--- src/rtl/nibble_serial_alu_pkg.sv ---
// Shared opcodes, FSM encoding and slice width for the nibble-serial ALU.
package nibble_serial_alu_pkg;

  localparam int unsigned NIBBLE = 4;

  localparam logic [2:0] OP_CLR   = 3'b000;
  localparam logic [2:0] OP_BSUBA = 3'b001;
  localparam logic [2:0] OP_ASUBB = 3'b010;
  localparam logic [2:0] OP_ADD   = 3'b011;
  localparam logic [2:0] OP_XOR   = 3'b100;
  localparam logic [2:0] OP_OR    = 3'b101;
  localparam logic [2:0] OP_AND   = 3'b110;
  localparam logic [2:0] OP_SET   = 3'b111;

  typedef enum logic [1:0] {
    ST_IDLE = 2'd0,
    ST_RUN  = 2'd1,
    ST_DONE = 2'd2
  } state_t;

  // True for the ops that use the carry chain.
  function automatic logic is_arith(input logic [2:0] sel);
    return (sel == OP_BSUBA) || (sel == OP_ASUBB) || (sel == OP_ADD);
  endfunction

endpackage

--- src/rtl/nibble_serial_alu_if.sv ---
// Request/response bundle between the datapath sequencer and the serial ALU.
interface nibble_serial_alu_if #(
  parameter int unsigned WIDTH = 16
) ();
  logic             start;
  logic [2:0]       sel;
  logic [WIDTH-1:0] a;
  logic [WIDTH-1:0] b;
  logic             c_in;
  logic             busy;
  logic             done;
  logic [WIDTH-1:0] result;
  logic             carry_out;
  logic             overflow;
  logic             zero;

  modport master (
    output start, sel, a, b, c_in,
    input  busy, done, result, carry_out, overflow, zero
  );

  modport slave (
    input  start, sel, a, b, c_in,
    output busy, done, result, carry_out, overflow, zero
  );
endinterface

--- src/rtl/nibble_serial_alu_nibble.sv ---
// Combinational 4-bit ALU slice with group generate/propagate outputs.
module nibble_serial_alu_nibble
  import nibble_serial_alu_pkg::*;
(
  input  logic [3:0] a4,
  input  logic [3:0] b4,
  input  logic [2:0] sel,
  input  logic       c,
  output logic [3:0] f4,
  output logic       g,
  output logic       p,
  output logic       c_msb
);

  logic [3:0] x, y, gi, pi, sum4, lo;
  logic       arith;

  // Operand conditioning, sum and carry-lookahead terms for one nibble.
  always_comb begin
    x     = a4;
    y     = b4;
    arith = is_arith(sel);
    f4    = 4'h0;
    g     = 1'b0;
    p     = 1'b0;
    c_msb = 1'b0;
    if (sel == OP_BSUBA) x = ~a4;
    if (sel == OP_ASUBB) y = ~b4;
    gi   = x & y;
    pi   = x ^ y;
    sum4 = x + y + {3'b000, c};
    lo   = {1'b0, x[2:0]} + {1'b0, y[2:0]} + {3'b000, c};
    if (arith) begin
      f4    = sum4;
      g     = gi[3] | (pi[3] & gi[2]) | (pi[3] & pi[2] & gi[1]) | (&pi[3:1] & gi[0]);
      p     = &pi;
      c_msb = lo[3];
    end else begin
      case (sel)
        OP_XOR:  f4 = a4 ^ b4;
        OP_OR:   f4 = a4 | b4;
        OP_AND:  f4 = a4 & b4;
        OP_SET:  f4 = 4'hF;
        default: f4 = 4'h0;
      endcase
    end
  end

endmodule

--- src/rtl/nibble_serial_alu.sv ---
// WIDTH-bit ALU that reuses one nibble slice, LSB nibble first, with start/busy/done handshake.
module nibble_serial_alu
  import nibble_serial_alu_pkg::*;
#(
  parameter int unsigned WIDTH = 16
) (
  input  logic                clk,
  input  logic                rst,
  nibble_serial_alu_if.slave  bus
);

  localparam int unsigned NIB = WIDTH / NIBBLE;
  localparam int unsigned KW  = (NIB > 1) ? $clog2(NIB) : 1;

  state_t             state, state_n;
  logic [KW-1:0]      k;
  logic               carry;
  logic [2:0]         sel_q;
  logic [WIDTH-1:0]   a_q, b_q, shadow;
  logic [3:0]         f4;
  logic               g, p, c_msb, c_next, last, accept;
  logic [WIDTH+NIBBLE-1:0] asm_c;
  logic [WIDTH-1:0]   res_c;

  nibble_serial_alu_nibble u_slice (
    .a4    (a_q[3:0]),
    .b4    (b_q[3:0]),
    .sel   (sel_q),
    .c     (carry),
    .f4    (f4),
    .g     (g),
    .p     (p),
    .c_msb (c_msb)
  );

  assign c_next = g | (p & carry);
  assign last   = (k == KW'(NIB - 1));
  assign accept = (state != ST_RUN) && bus.start;
  assign asm_c  = {f4, shadow};
  assign res_c  = asm_c[WIDTH+NIBBLE-1:NIBBLE];

  // State register.
  always_ff @(posedge clk or posedge rst) begin
    if (rst) state <= ST_IDLE;
    else     state <= state_n;
  end

  // Next-state logic.
  always_comb begin
    state_n = state;
    case (state)
      ST_IDLE: if (bus.start) state_n = ST_RUN;
      ST_RUN:  if (last)      state_n = ST_DONE;
      ST_DONE: state_n = bus.start ? ST_RUN : ST_IDLE;
      default: state_n = ST_IDLE;
    endcase
  end

  // Operand latch, nibble shifting, carry chain and registered outputs.
  always_ff @(posedge clk or posedge rst) begin
    if (rst) begin
      k             <= '0;
      carry         <= 1'b0;
      sel_q         <= OP_CLR;
      a_q           <= '0;
      b_q           <= '0;
      shadow        <= '0;
      bus.busy      <= 1'b0;
      bus.done      <= 1'b0;
      bus.result    <= '0;
      bus.carry_out <= 1'b0;
      bus.overflow  <= 1'b0;
      bus.zero      <= 1'b1;
    end else begin
      bus.busy <= (state_n == ST_RUN);
      bus.done <= (state_n == ST_DONE);
      if (accept) begin
        a_q   <= bus.a;
        b_q   <= bus.b;
        sel_q <= bus.sel;
        k     <= '0;
        if (bus.sel == OP_ADD)      carry <= bus.c_in;
        else if (is_arith(bus.sel)) carry <= 1'b1;
        else                        carry <= 1'b0;
      end else if (state == ST_RUN) begin
        a_q    <= a_q >> NIBBLE;
        b_q    <= b_q >> NIBBLE;
        shadow <= res_c;
        carry  <= c_next;
        k      <= k + KW'(1);
        if (last) begin
          bus.result    <= res_c;
          bus.carry_out <= is_arith(sel_q) ? c_next : 1'b0;
          bus.overflow  <= is_arith(sel_q) ? (c_msb ^ c_next) : 1'b0;
          bus.zero      <= (res_c == '0);
        end
      end
    end
  end

endmodule
--- src/flat_wrapper.sv ---
// flat-port wrapper written by rule: the top's interface ports become plain ports
module nibble_serial_alu_flat import nibble_serial_alu_pkg::*;
#(
  parameter int unsigned WIDTH = 16
)
  (clk, rst, bus_start, bus_sel, bus_a, bus_b, bus_c_in, bus_busy, bus_done, bus_result, bus_carry_out, bus_overflow, bus_zero);
  nibble_serial_alu_if #(.WIDTH(WIDTH)) bus_i ();
  input  logic clk;
  input  logic rst;
  input wire logic [$bits(bus_i.start)-1:0] bus_start;
  input wire logic [$bits(bus_i.sel)-1:0] bus_sel;
  input wire logic [$bits(bus_i.a)-1:0] bus_a;
  input wire logic [$bits(bus_i.b)-1:0] bus_b;
  input wire logic [$bits(bus_i.c_in)-1:0] bus_c_in;
  output wire logic [$bits(bus_i.busy)-1:0] bus_busy;
  output wire logic [$bits(bus_i.done)-1:0] bus_done;
  output wire logic [$bits(bus_i.result)-1:0] bus_result;
  output wire logic [$bits(bus_i.carry_out)-1:0] bus_carry_out;
  output wire logic [$bits(bus_i.overflow)-1:0] bus_overflow;
  output wire logic [$bits(bus_i.zero)-1:0] bus_zero;
  assign bus_i.start = bus_start;
  assign bus_i.sel = bus_sel;
  assign bus_i.a = bus_a;
  assign bus_i.b = bus_b;
  assign bus_i.c_in = bus_c_in;
  assign bus_busy = bus_i.busy;
  assign bus_done = bus_i.done;
  assign bus_result = bus_i.result;
  assign bus_carry_out = bus_i.carry_out;
  assign bus_overflow = bus_i.overflow;
  assign bus_zero = bus_i.zero;
  nibble_serial_alu #(.WIDTH(WIDTH)) u_core (.clk(clk), .rst(rst), .bus(bus_i));
endmodule
--- config.mk ---
export PLATFORM = ihp-sg13g2
export DESIGN_NAME = nibble_serial_alu_flat
export DESIGN_NICKNAME = d
export VERILOG_FILES = /design/src/rtl/nibble_serial_alu_pkg.sv /design/src/rtl/nibble_serial_alu_if.sv /design/src/rtl/nibble_serial_alu_nibble.sv /design/src/rtl/nibble_serial_alu.sv /design/src/flat_wrapper.sv
export SDC_FILE = /design/constraint.sdc
export NUM_CORES = 1
export LEC_CHECK = 0
export BUFFER_PORTS_ARGS = -buffer_cell sg13g2_buf_2
export CAP_MARGIN = 0
export CORE_UTILIZATION = 30
export DETAILED_ROUTE_END_ITERATION = 16
export REMOVE_ABC_BUFFERS = 1
export SYNTH_ARGS = -nofsm -noshare
export SYNTH_HDL_FRONTEND = slang
export SYNTH_SLANG_ARGS = --single-unit
--- constraint.sdc ---
create_clock -name clk -period 1.51 [get_ports clk]
set_input_delay 0 -clock clk [delete_from_list [all_inputs] [get_ports clk]]
set_output_delay 0 -clock clk [all_outputs]
set_load 0.01 [all_outputs]
# Word level (Yosys, flattened, before mapping)
# Cells that the tools add are included.
# Widths: inputs -> output; s select.
dict set report totals {
  regBits 77
  output_inout_bits 21
  word_cells 87
}
dict set report classes {
  n_addsub 5
  n_eq_ne 16
  muxes 23
  bitwise_logic 18
  reduce_logical 12
}
# op count
set ops {}
lappend ops {{$mux 16} 4}
lappend ops {{$logic_not 16->1} 1}
lappend ops {{$pmux 4 s4} 1}
lappend ops {{$eq 3x2->1 const B} 4}
lappend ops {{$eq 3x3->1 const B} 4}
lappend ops {{$mux 4} 3}
lappend ops {{$mux 1} 10}
lappend ops {{$add 4x1->4} 2}
lappend ops {{$and 4x4->4} 2}
lappend ops {{$mux 2} 4}
lappend ops {{$not 4->4} 2}
lappend ops {{$xor 4x4->4} 2}
lappend ops {{$eq 2x2->1 const B} 3}
lappend ops {{$eq 3x1->1 const B} 2}
lappend ops {{$pmux 2 s3} 1}
lappend ops {{$reduce_and 3->1} 2}
lappend ops {{$and 1x1->1} 5}
lappend ops {{$add 3x3->4} 1}
lappend ops {{$add 4x4->4} 1}
lappend ops {{$eq 2x1->1 const B} 2}
lappend ops {{$logic_or 1x1->1} 4}
lappend ops {{$or 1x1->1} 4}
lappend ops {{$or 4x4->4} 1}
lappend ops {{$reduce_and 4->1} 1}
lappend ops {{8 further kinds} 8}

# Logic depth before layout (Yosys ltp)
# Gate-level depths: netlist (run 1).
dict set report depth {
  ltp_word 11
  depth_mapped 13
  ltp_nobuf 9
}

# Cells and area by module
# Synthesis (run 1) repeated with hierarchy kept, for this count alone.
dict set report unflattened {
  cells_unflattened 446
  hier_area_um2 7438.8
}
# module n_inst cells_each area_per_inst_um2 seq_area_each_um2
set modules_own_cells {}
lappend modules_own_cells {nibble_serial_alu 1 275 5662.7 3478.2}
lappend modules_own_cells {nibble_serial_alu_nibble 1 171 1776.1 0.0}

# Worst setup path before layout (run 1)
# No wires, ideal clock.
dict set report synth_path {
  kind {reg2reg}
  start {register u_core.sel_q[0]}
  end {register u_core.bus.result[15] (netlist name)}
  arrival_ps 1421
  required_ps 1384
  path_slack_ps -37
  stages_incl_launch_ff 12
  path_buffers 2
  period_less_slack_ps 1547
  cell_sequence {dfrbpq_1 -> buf_16 -> nand2b_2 -> and3_1 -> o21ai_1 -> nand4_1 -> and2_1 -> buf_8 -> mux2_1 -> nand4_1 -> o21ai_1 -> o21ai_1}
}
dict set report synth_between {
  elab_chain_len 5
  word_cells_on_any_way 15
}
# element line
set synth_rtl {}
lappend synth_rtl {{start, declared} nibble_serial_alu.sv:18} ;# logic [2:0] sel_q;
lappend synth_rtl {{start signal, assigned} nibble_serial_alu.sv:80} ;# sel_q <= bus.sel;
lappend synth_rtl {{$eq 3x1->1 / $eq 3x2->1 (equally long branches)} {nibble_serial_alu_pkg.sv:23, nibble_serial_alu_nibble.sv:27, nibble_serial_alu_nibble.sv:28}}
lappend synth_rtl {{$mux 4, on equally long branches} {nibble_serial_alu_nibble.sv:27, nibble_serial_alu_nibble.sv:28}}
lappend synth_rtl {{$add 4x4->4} nibble_serial_alu_nibble.sv:31} ;# sum4 = x + y + {3'b000, c};
lappend synth_rtl {{$add 4x1->4} nibble_serial_alu_nibble.sv:31}
lappend synth_rtl {{$mux 4 *} nibble_serial_alu_nibble.sv:33} ;# if (arith) begin
# Every way passes the cells marked *; elsewhere a longest branch is shown, timed or not.
# A chain may end at the register's enable or synchronous reset.

# Worst setup path after layout (run 1)
dict set report layout_path {
  start {register u_core.sel_q[1]}
  end {register u_core.shadow[15]}
}
dict set report layout_between {
  elab_chain_len 5
  word_cells_on_any_way 15
}
# element line
set layout_rtl {}
lappend layout_rtl {{$eq 3x1->1 / $eq 3x2->1 (equally long branches)} {nibble_serial_alu_pkg.sv:23, nibble_serial_alu_nibble.sv:27, nibble_serial_alu_nibble.sv:28}}
lappend layout_rtl {{$mux 4, on equally long branches} {nibble_serial_alu_nibble.sv:27, nibble_serial_alu_nibble.sv:28}}
lappend layout_rtl {{$add 4x4->4} nibble_serial_alu_nibble.sv:31}
lappend layout_rtl {{$add 4x1->4} nibble_serial_alu_nibble.sv:31}
lappend layout_rtl {{$mux 4 *} nibble_serial_alu_nibble.sv:33}
lappend layout_rtl {{end signal, assigned} nibble_serial_alu.sv:88} ;# shadow <= res_c;
lappend layout_rtl {{end, declared} nibble_serial_alu.sv:19} ;# logic [WIDTH-1:0] a_q, b_q, shadow;
# Marks and branches as above.

==> out/metrics.cfg, run 1 <==
[outcome]
outcome=complete, but fails checks
violations=max-fanout violations, negative setup slack

[routing]
drt-initial-drc-count=160
drc_errors=0
wl_metal4_um=387
metal2_length_um=8460
routed_wl_um=15400
routed_wire_length_per_instance_um=23.3
viasPerCell=5.77
antenna_left=0
dr.pass1.iters=4
wl_metal3_um=6570
vias=3816

[timing]
relSlewSlack_pct=90.1
fin_crit_ns=1.65
drv_fanout=1
fmax_ghz=0.606
tightest_slew_ns=0.249
setup_viol_count_final=10
timing.final.ws_setup_ns=-0.141
rsz0062_at_grt=true
finClkSkew_ns=0.0242
maxSlewViolCount=0
post-route-period-util_pct=109
timing.hold.ws_ns=0.0153
hold_violations=0
fin_setup_tns_ns=-0.949

[setup_path]
cp-start-kind=flop
reg2reg_to=u_core.shadow[15]
end_kind=flop
cp_top_family=compound AO/OA/AOI/OAI gates
critPathMaxStageDelay_ns=0.21
worstPathArrival_ns=1.83
cp.depth=12
crit_fanout=8
crit_type=flop to flop
worstPathBufferInverterCount=3
rrSetupSlack_ns=-0.14
critPathRequiredTime_ns=1.69
reg2reg_depth=12
cp_cell_sequence=buf_8, and2_1, o21ai_1, nand3_1, a221oi_1, buf_1, nand2_2, mux2_1, and4_1, o21ai_1, buf_1, o21ai_1
cpMaxStageDelayCell=a221oi_1
cp_common_cell=o21ai_1
r2r_start=u_core.sel_q[1]

[synth]
synth_area_leader_cell=dfrbpq_1
synth-main-ff-cell=dfrbpq_1
synthCells=466
ys_types=36
ys_ff_latch=71
syn_area_per_cell_um2=16.3
ys_warn_count=1
synthTopCellsByArea=dfrbpq_1 (46%), mux2_1 (8.8%), o21ai_1 (6.1%)
synth_top_area_share_pct=45.7
ys_seq_area_share_pct=45.7
synth_area_um2=7610

[final_layout]
final_nets=693
area_growth_pct=30.7
post-route-util_pct=40.4
mostFrequentLayoutCells=buf_1 (98), buf_2 (68), dfrbpq_1 (67)
layout.area.seq_um2=3490
multi_input_area_um2=3500
n_antenna_cell=0
drive_gt1_share_pct=17.2
nFillCells=1524
final_area_um2=9950
final_common_cell=buf_1

[power]
ir_drop_mv=16.8
powerDensity_nw_per_um2=1010
leakage_uw=0.988

[clocking]
cts_root_buf=buf_8
clock_path_buffers=2
clock_latency_ns=0.30
clk_pin_slew_worst_paths_ns=0.03
clkSinkCount=71
tritoncts=built
numCtsBuffers=17
htreeDepth=4

[global_route]
antenna_found_initial=0
grt_pass1_wl_um=24400
grt_use_total_pct=5.59
grt_max_degree=17
grt_pass1_vias=3939
grt_overflow=0

[floorplanning]
die_w_um=194
start_util_pct=30.9
io_pins=60
die_h_um=194
num_rows=41
dieArea_um2=37700
tapCellCount=0
coreArea_um2=24600

[placed_design]
gp_congestion=0.510
portBuffers=59
hpwl_um=11600
dpl_worst_slack_ns=-0.159
place_area_um2=8350

[hold_path]
hold_class=input pin to flop
hold_end=u_core.a_q[15]
whs_path_depth=3
hold_start=bus_start

[run]
max-cap-violations=0

-- report_power, final --
part	internal (uW)	switching, uW	total [uW]
sequential	3670	362	4030
clock	1600	663	2270
combinational	1870	1860	3730
-- cell type report --
type / instances / area share, %
multi-input cells: 340 / 35.2
flip-flops and latches: 71 / 35.0
repair buffers: 210 / 20.9
clock buffers: 17 / 7.53
inverters: 14 / 0.821
clock inverters: 9 / 0.493
-- routing by layer --
metal	vias up	share of wire [%]	GRT usage, %
Metal1	2043	-	-
Metal2	1698	55	14.0
Metal3	75	43	8.85
Metal4	0	2.5	0.0236
Metal5	-	0	0
-- per-stage QoR --
stage                     total power (uW)  cells
final                                10000    661
after global routing                 10600    661
after CTS                             9970    655
after detailed placement              7500    584
after global placement                7390    584
after floorplan                       6230    425
-- cell usage after synthesis, drive strengths merged, types with 9 or more instances --
library cell   n
a21oi         46
and2          11
buf           41
dfrbpq        71
inv           14
mux2          39
nand2         58
nand2b        14
nand3          9
nor2          35
nor2b         22
o21ai         51
-- logic make-up after synthesis --
logic type | synth area share (%)
XOR/XNOR | 1.34
multiplexers | 9.35
AO/OA/AOI/OAI | 14.6
buffers and inverters | 8.80
flip-flops | 45.7
AND/OR/NAND/NOR | 20.2
-- sequential cells by signal, summed over array words and instances (netlist names), 2 cells and up --
register and cells:
u_core.k 2, u_core.sel_q 3, u_core.shadow 12, u_core.b_q 16, u_core.bus.result 16, u_core.a_q 16
-- worst register-to-register path, delay by kind of cell, from the launching register on --
family	cells	stage delay (ns)
DFF	1	0.20
and+or+nand+nor	4	0.41
AOI/OAI and AO/OA	4	0.47
buffers and inverters	3	0.31
muxes	1	0.14
-- what timing repair did --
action,CTS,global route
hold buffers,38,0
endpoints found under the setup margin,10,10
endpoints found under the hold margin,35,0
setup buffers,7,7
pin swaps,12,15
gates resized for setup,9,8
-- worst max-delay path by stage --
stage | from | to | slack, ns
4_1_cts | u_core.sel_q[1] | u_core.shadow[14] | -0.11
2_1_floorplan | u_core.bus.busy | u_core.bus.zero | -1.99
5_1_grt | u_core.sel_q[1] | u_core.shadow[14] | -0.28
3_3_place_gp | u_core.sel_q[2] | u_core.bus.carry_out | -0.13
3_5_place_dp | u_core.sel_q[2] | u_core.carry | -0.16
6_report | u_core.sel_q[1] | u_core.shadow[15] | -0.14
Power figures use the tool's default switching activity.
==> inputs of run 2 (changes only) <==
--- a/config.mk
+++ b/config.mk
@@ -5,7 +5,7 @@
 export SDC_FILE = /design/constraint.sdc
 export NUM_CORES = 1
 export LEC_CHECK = 0
-export BUFFER_PORTS_ARGS = -buffer_cell sg13g2_buf_2
+export BUFFER_PORTS_ARGS = -buffer_cell sg13g2_buf_4
 export CAP_MARGIN = 0
 export CORE_UTILIZATION = 30
 export DETAILED_ROUTE_END_ITERATION = 16
==> run 2 against run 1 <==
Net effect:
- the flow still finishes with violations (max-fanout violations, negative setup slack)
- sequential power barely moved
- largest power group unchanged
- setup slack got worse by 0.039 ns
- maximum frequency shrank 2.3%
==> out/metrics.cfg, run 2 (synthesized netlist as in run 1, its figures left out) <==
[routing]
viasPerCell=5.78
routed_wl_um=14900
dr.pass1.iters=4
drt-initial-drc-count=153
vias=3799
drc_errors=0
routed_wire_length_per_instance_um=22.7
antenna_left=0

[floorplanning]
num_rows=41
io_pins=60
tapCellCount=0
coreArea_um2=24600
die_w_um=194
start_util_pct=30.9
dieArea_um2=37700
die_h_um=194

[placed_design]
dpl_worst_slack_ns=-0.267
hpwl_um=11500
portBuffers=59
gp_congestion=0.502

[global_route]
grt_use_total_pct=5.44
grt_overflow=0
grt_max_degree=17
antenna_found_initial=0
grt_pass1_vias=3807
grt_pass1_wl_um=23700

[final_layout]
nFillCells=1515
drive_gt1_share_pct=17.5
final_common_cell=buf_1
top_regs=u_core.a_q: 16 flops, u_core.b_q: 16 flops, u_core.bus.result: 16 flops
area_growth_pct=34.4
final_nets=689
n_antenna_cell=0
mostFrequentLayoutCells=buf_1 (93), dfrbpq_1 (67), buf_4 (60)

[timing]
drv_fanout=1
finClkSkew_ns=0.0128
relSlewSlack_pct=90.6
setup_viol_count_final=10
rsz0062_at_grt=true
timing.final.ws_setup_ns=-0.180
fmax_ghz=0.592
fin_crit_ns=1.69
post-route-period-util_pct=112
tightest_slew_ns=0.236
maxSlewViolCount=0
timing.hold.ws_ns=0.0367
hold_violations=0

[power]
ir_drop_mv=11.5
swShare_pct=28.4
clock_power_share_pct=22.2
powerDensity_nw_per_um2=995
intPower_uw=7290
leakage_uw=0.976
seq_power_share_pct=39.8
combPwrFrac_pct=38.1
p_sw_uw=2890

[outcome]
outcome=complete, but fails checks
violations=max-fanout violations, negative setup slack

[setup_path]
worstPathArrival_ns=1.87
crit_fanout=7
end_kind=flop
rrSetupSlack_ns=-0.18
critPathRequiredTime_ns=1.69
cp-start-kind=flop
crit_type=flop to flop

[run]
max-cap-violations=0

[clocking]
clock_path_buffers=2
htreeDepth=4
clock_latency_ns=0.30
clkSinkCount=71
tritoncts=built
cts_root_buf=buf_8
numCtsBuffers=17
clk_pin_slew_worst_paths_ns=0.03

[hold_path]
hold_class=input pin to asynchronous set/reset pin

==> run 2: cell count changes in the layout (fill, tap and decap cells not counted) <==
cell     before  now
inv_2         3    2
a21oi_2       4    6
nor3_2        2    1
a21oi_1      42   40
nor3_1        4    5
buf_2        68   11
buf_1        98   93
inv_1        20   21
buf_4         1   60
buf_8         6    5
==> run 2: layer usage <==
metal,track usage [%],routed length (um),vias up
Metal5,0,0,-
Metal4,0.0473,561,0
Metal3,8.50,6400,107
Metal2,13.8,7940,1646
Metal1,-,-,2046
==> run 2: power by group through the flow <==
| stage | Sequential, uW | Clock (uW) | Combinational [uW] |
|---|---|---|---|
| final | 4050 | 2260 | 3870 |
| after floorplan | 4140 | 0 | 2090 |
| after CTS | 4050 | 2290 | 3810 |
| after detailed placement | 4050 | 0 | 3590 |
| after global placement | 4030 | 0 | 3500 |
| after global routing | 4120 | 2380 | 4290 |
==> run 2: worst paths after layout <==
path | startpoint | end | depth (start not counted)
min in group clk | bus_start | u_core.a_q[12] | 4
min reg2reg | u_core.b_q[10] | u_core.b_q[6] | 2
max in group asynchronous | rst | u_core.b_q[13] | 4
min | rst | u_core.a_q[15] | 2
max reg2reg | u_core.sel_q[1] | u_core.bus.overflow | 12
max | u_core.sel_q[1] | u_core.bus.overflow | 12
==> run 2: worst max-delay path, stage by stage, from the launching register on <==
cell and delay (ns):
dfrbpq_2 0.21, buf_8 0.09, nand2b_2 0.04, buf_2 0.08
or4_2 0.08, nand3_1 0.10, a221oi_1 0.23, and2_2 0.21
buf_1 0.10, mux2_2 0.18, a22oi_1 0.10, nor3_2 0.05
a21o_1 0.11
==> run 2: layout make-up <==
cell class | instances | area, um^2 | share of cell area (%)
clock buffers | 17 | 749 | 7.33
clock inverters | 9 | 49.0 | 0.479
flip-flops and latches | 71 | 3490 | 34.1
repair buffers | 206 | 2360 | 23.1
multi-input cells | 340 | 3500 | 34.3
inverters | 14 | 79.8 | 0.781
==> run 2: timing repair <==
item / CTS / global route
cloned: 0 / 0
setup buffers: 7 / 3
resized for setup: 18 / 3
pin swaps: 22 / 13
hold buffers: 38 / 0
setup endpoints to repair: 10 / 10
hold endpoints to repair: 35 / 0
==> run 2: through the flow <==
stage / area, um^2 / util (%) / setup TNS, ns / total power, uW / std cells
final: 10200 / 41.5 / -1.30 / 10200 / 657
after global routing: 10200 / 41.5 / -2.69 / 10800 / 657
after CTS: 10200 / 41.4 / -1.36 / 10200 / 654
after detailed placement: 8630 / 35.1 / -1.82 / 7640 / 583
after global placement: 8630 / 35.1 / -1.07 / 7530 / 583
after floorplan: 7020 / - / -54.44 / 6230 / 425
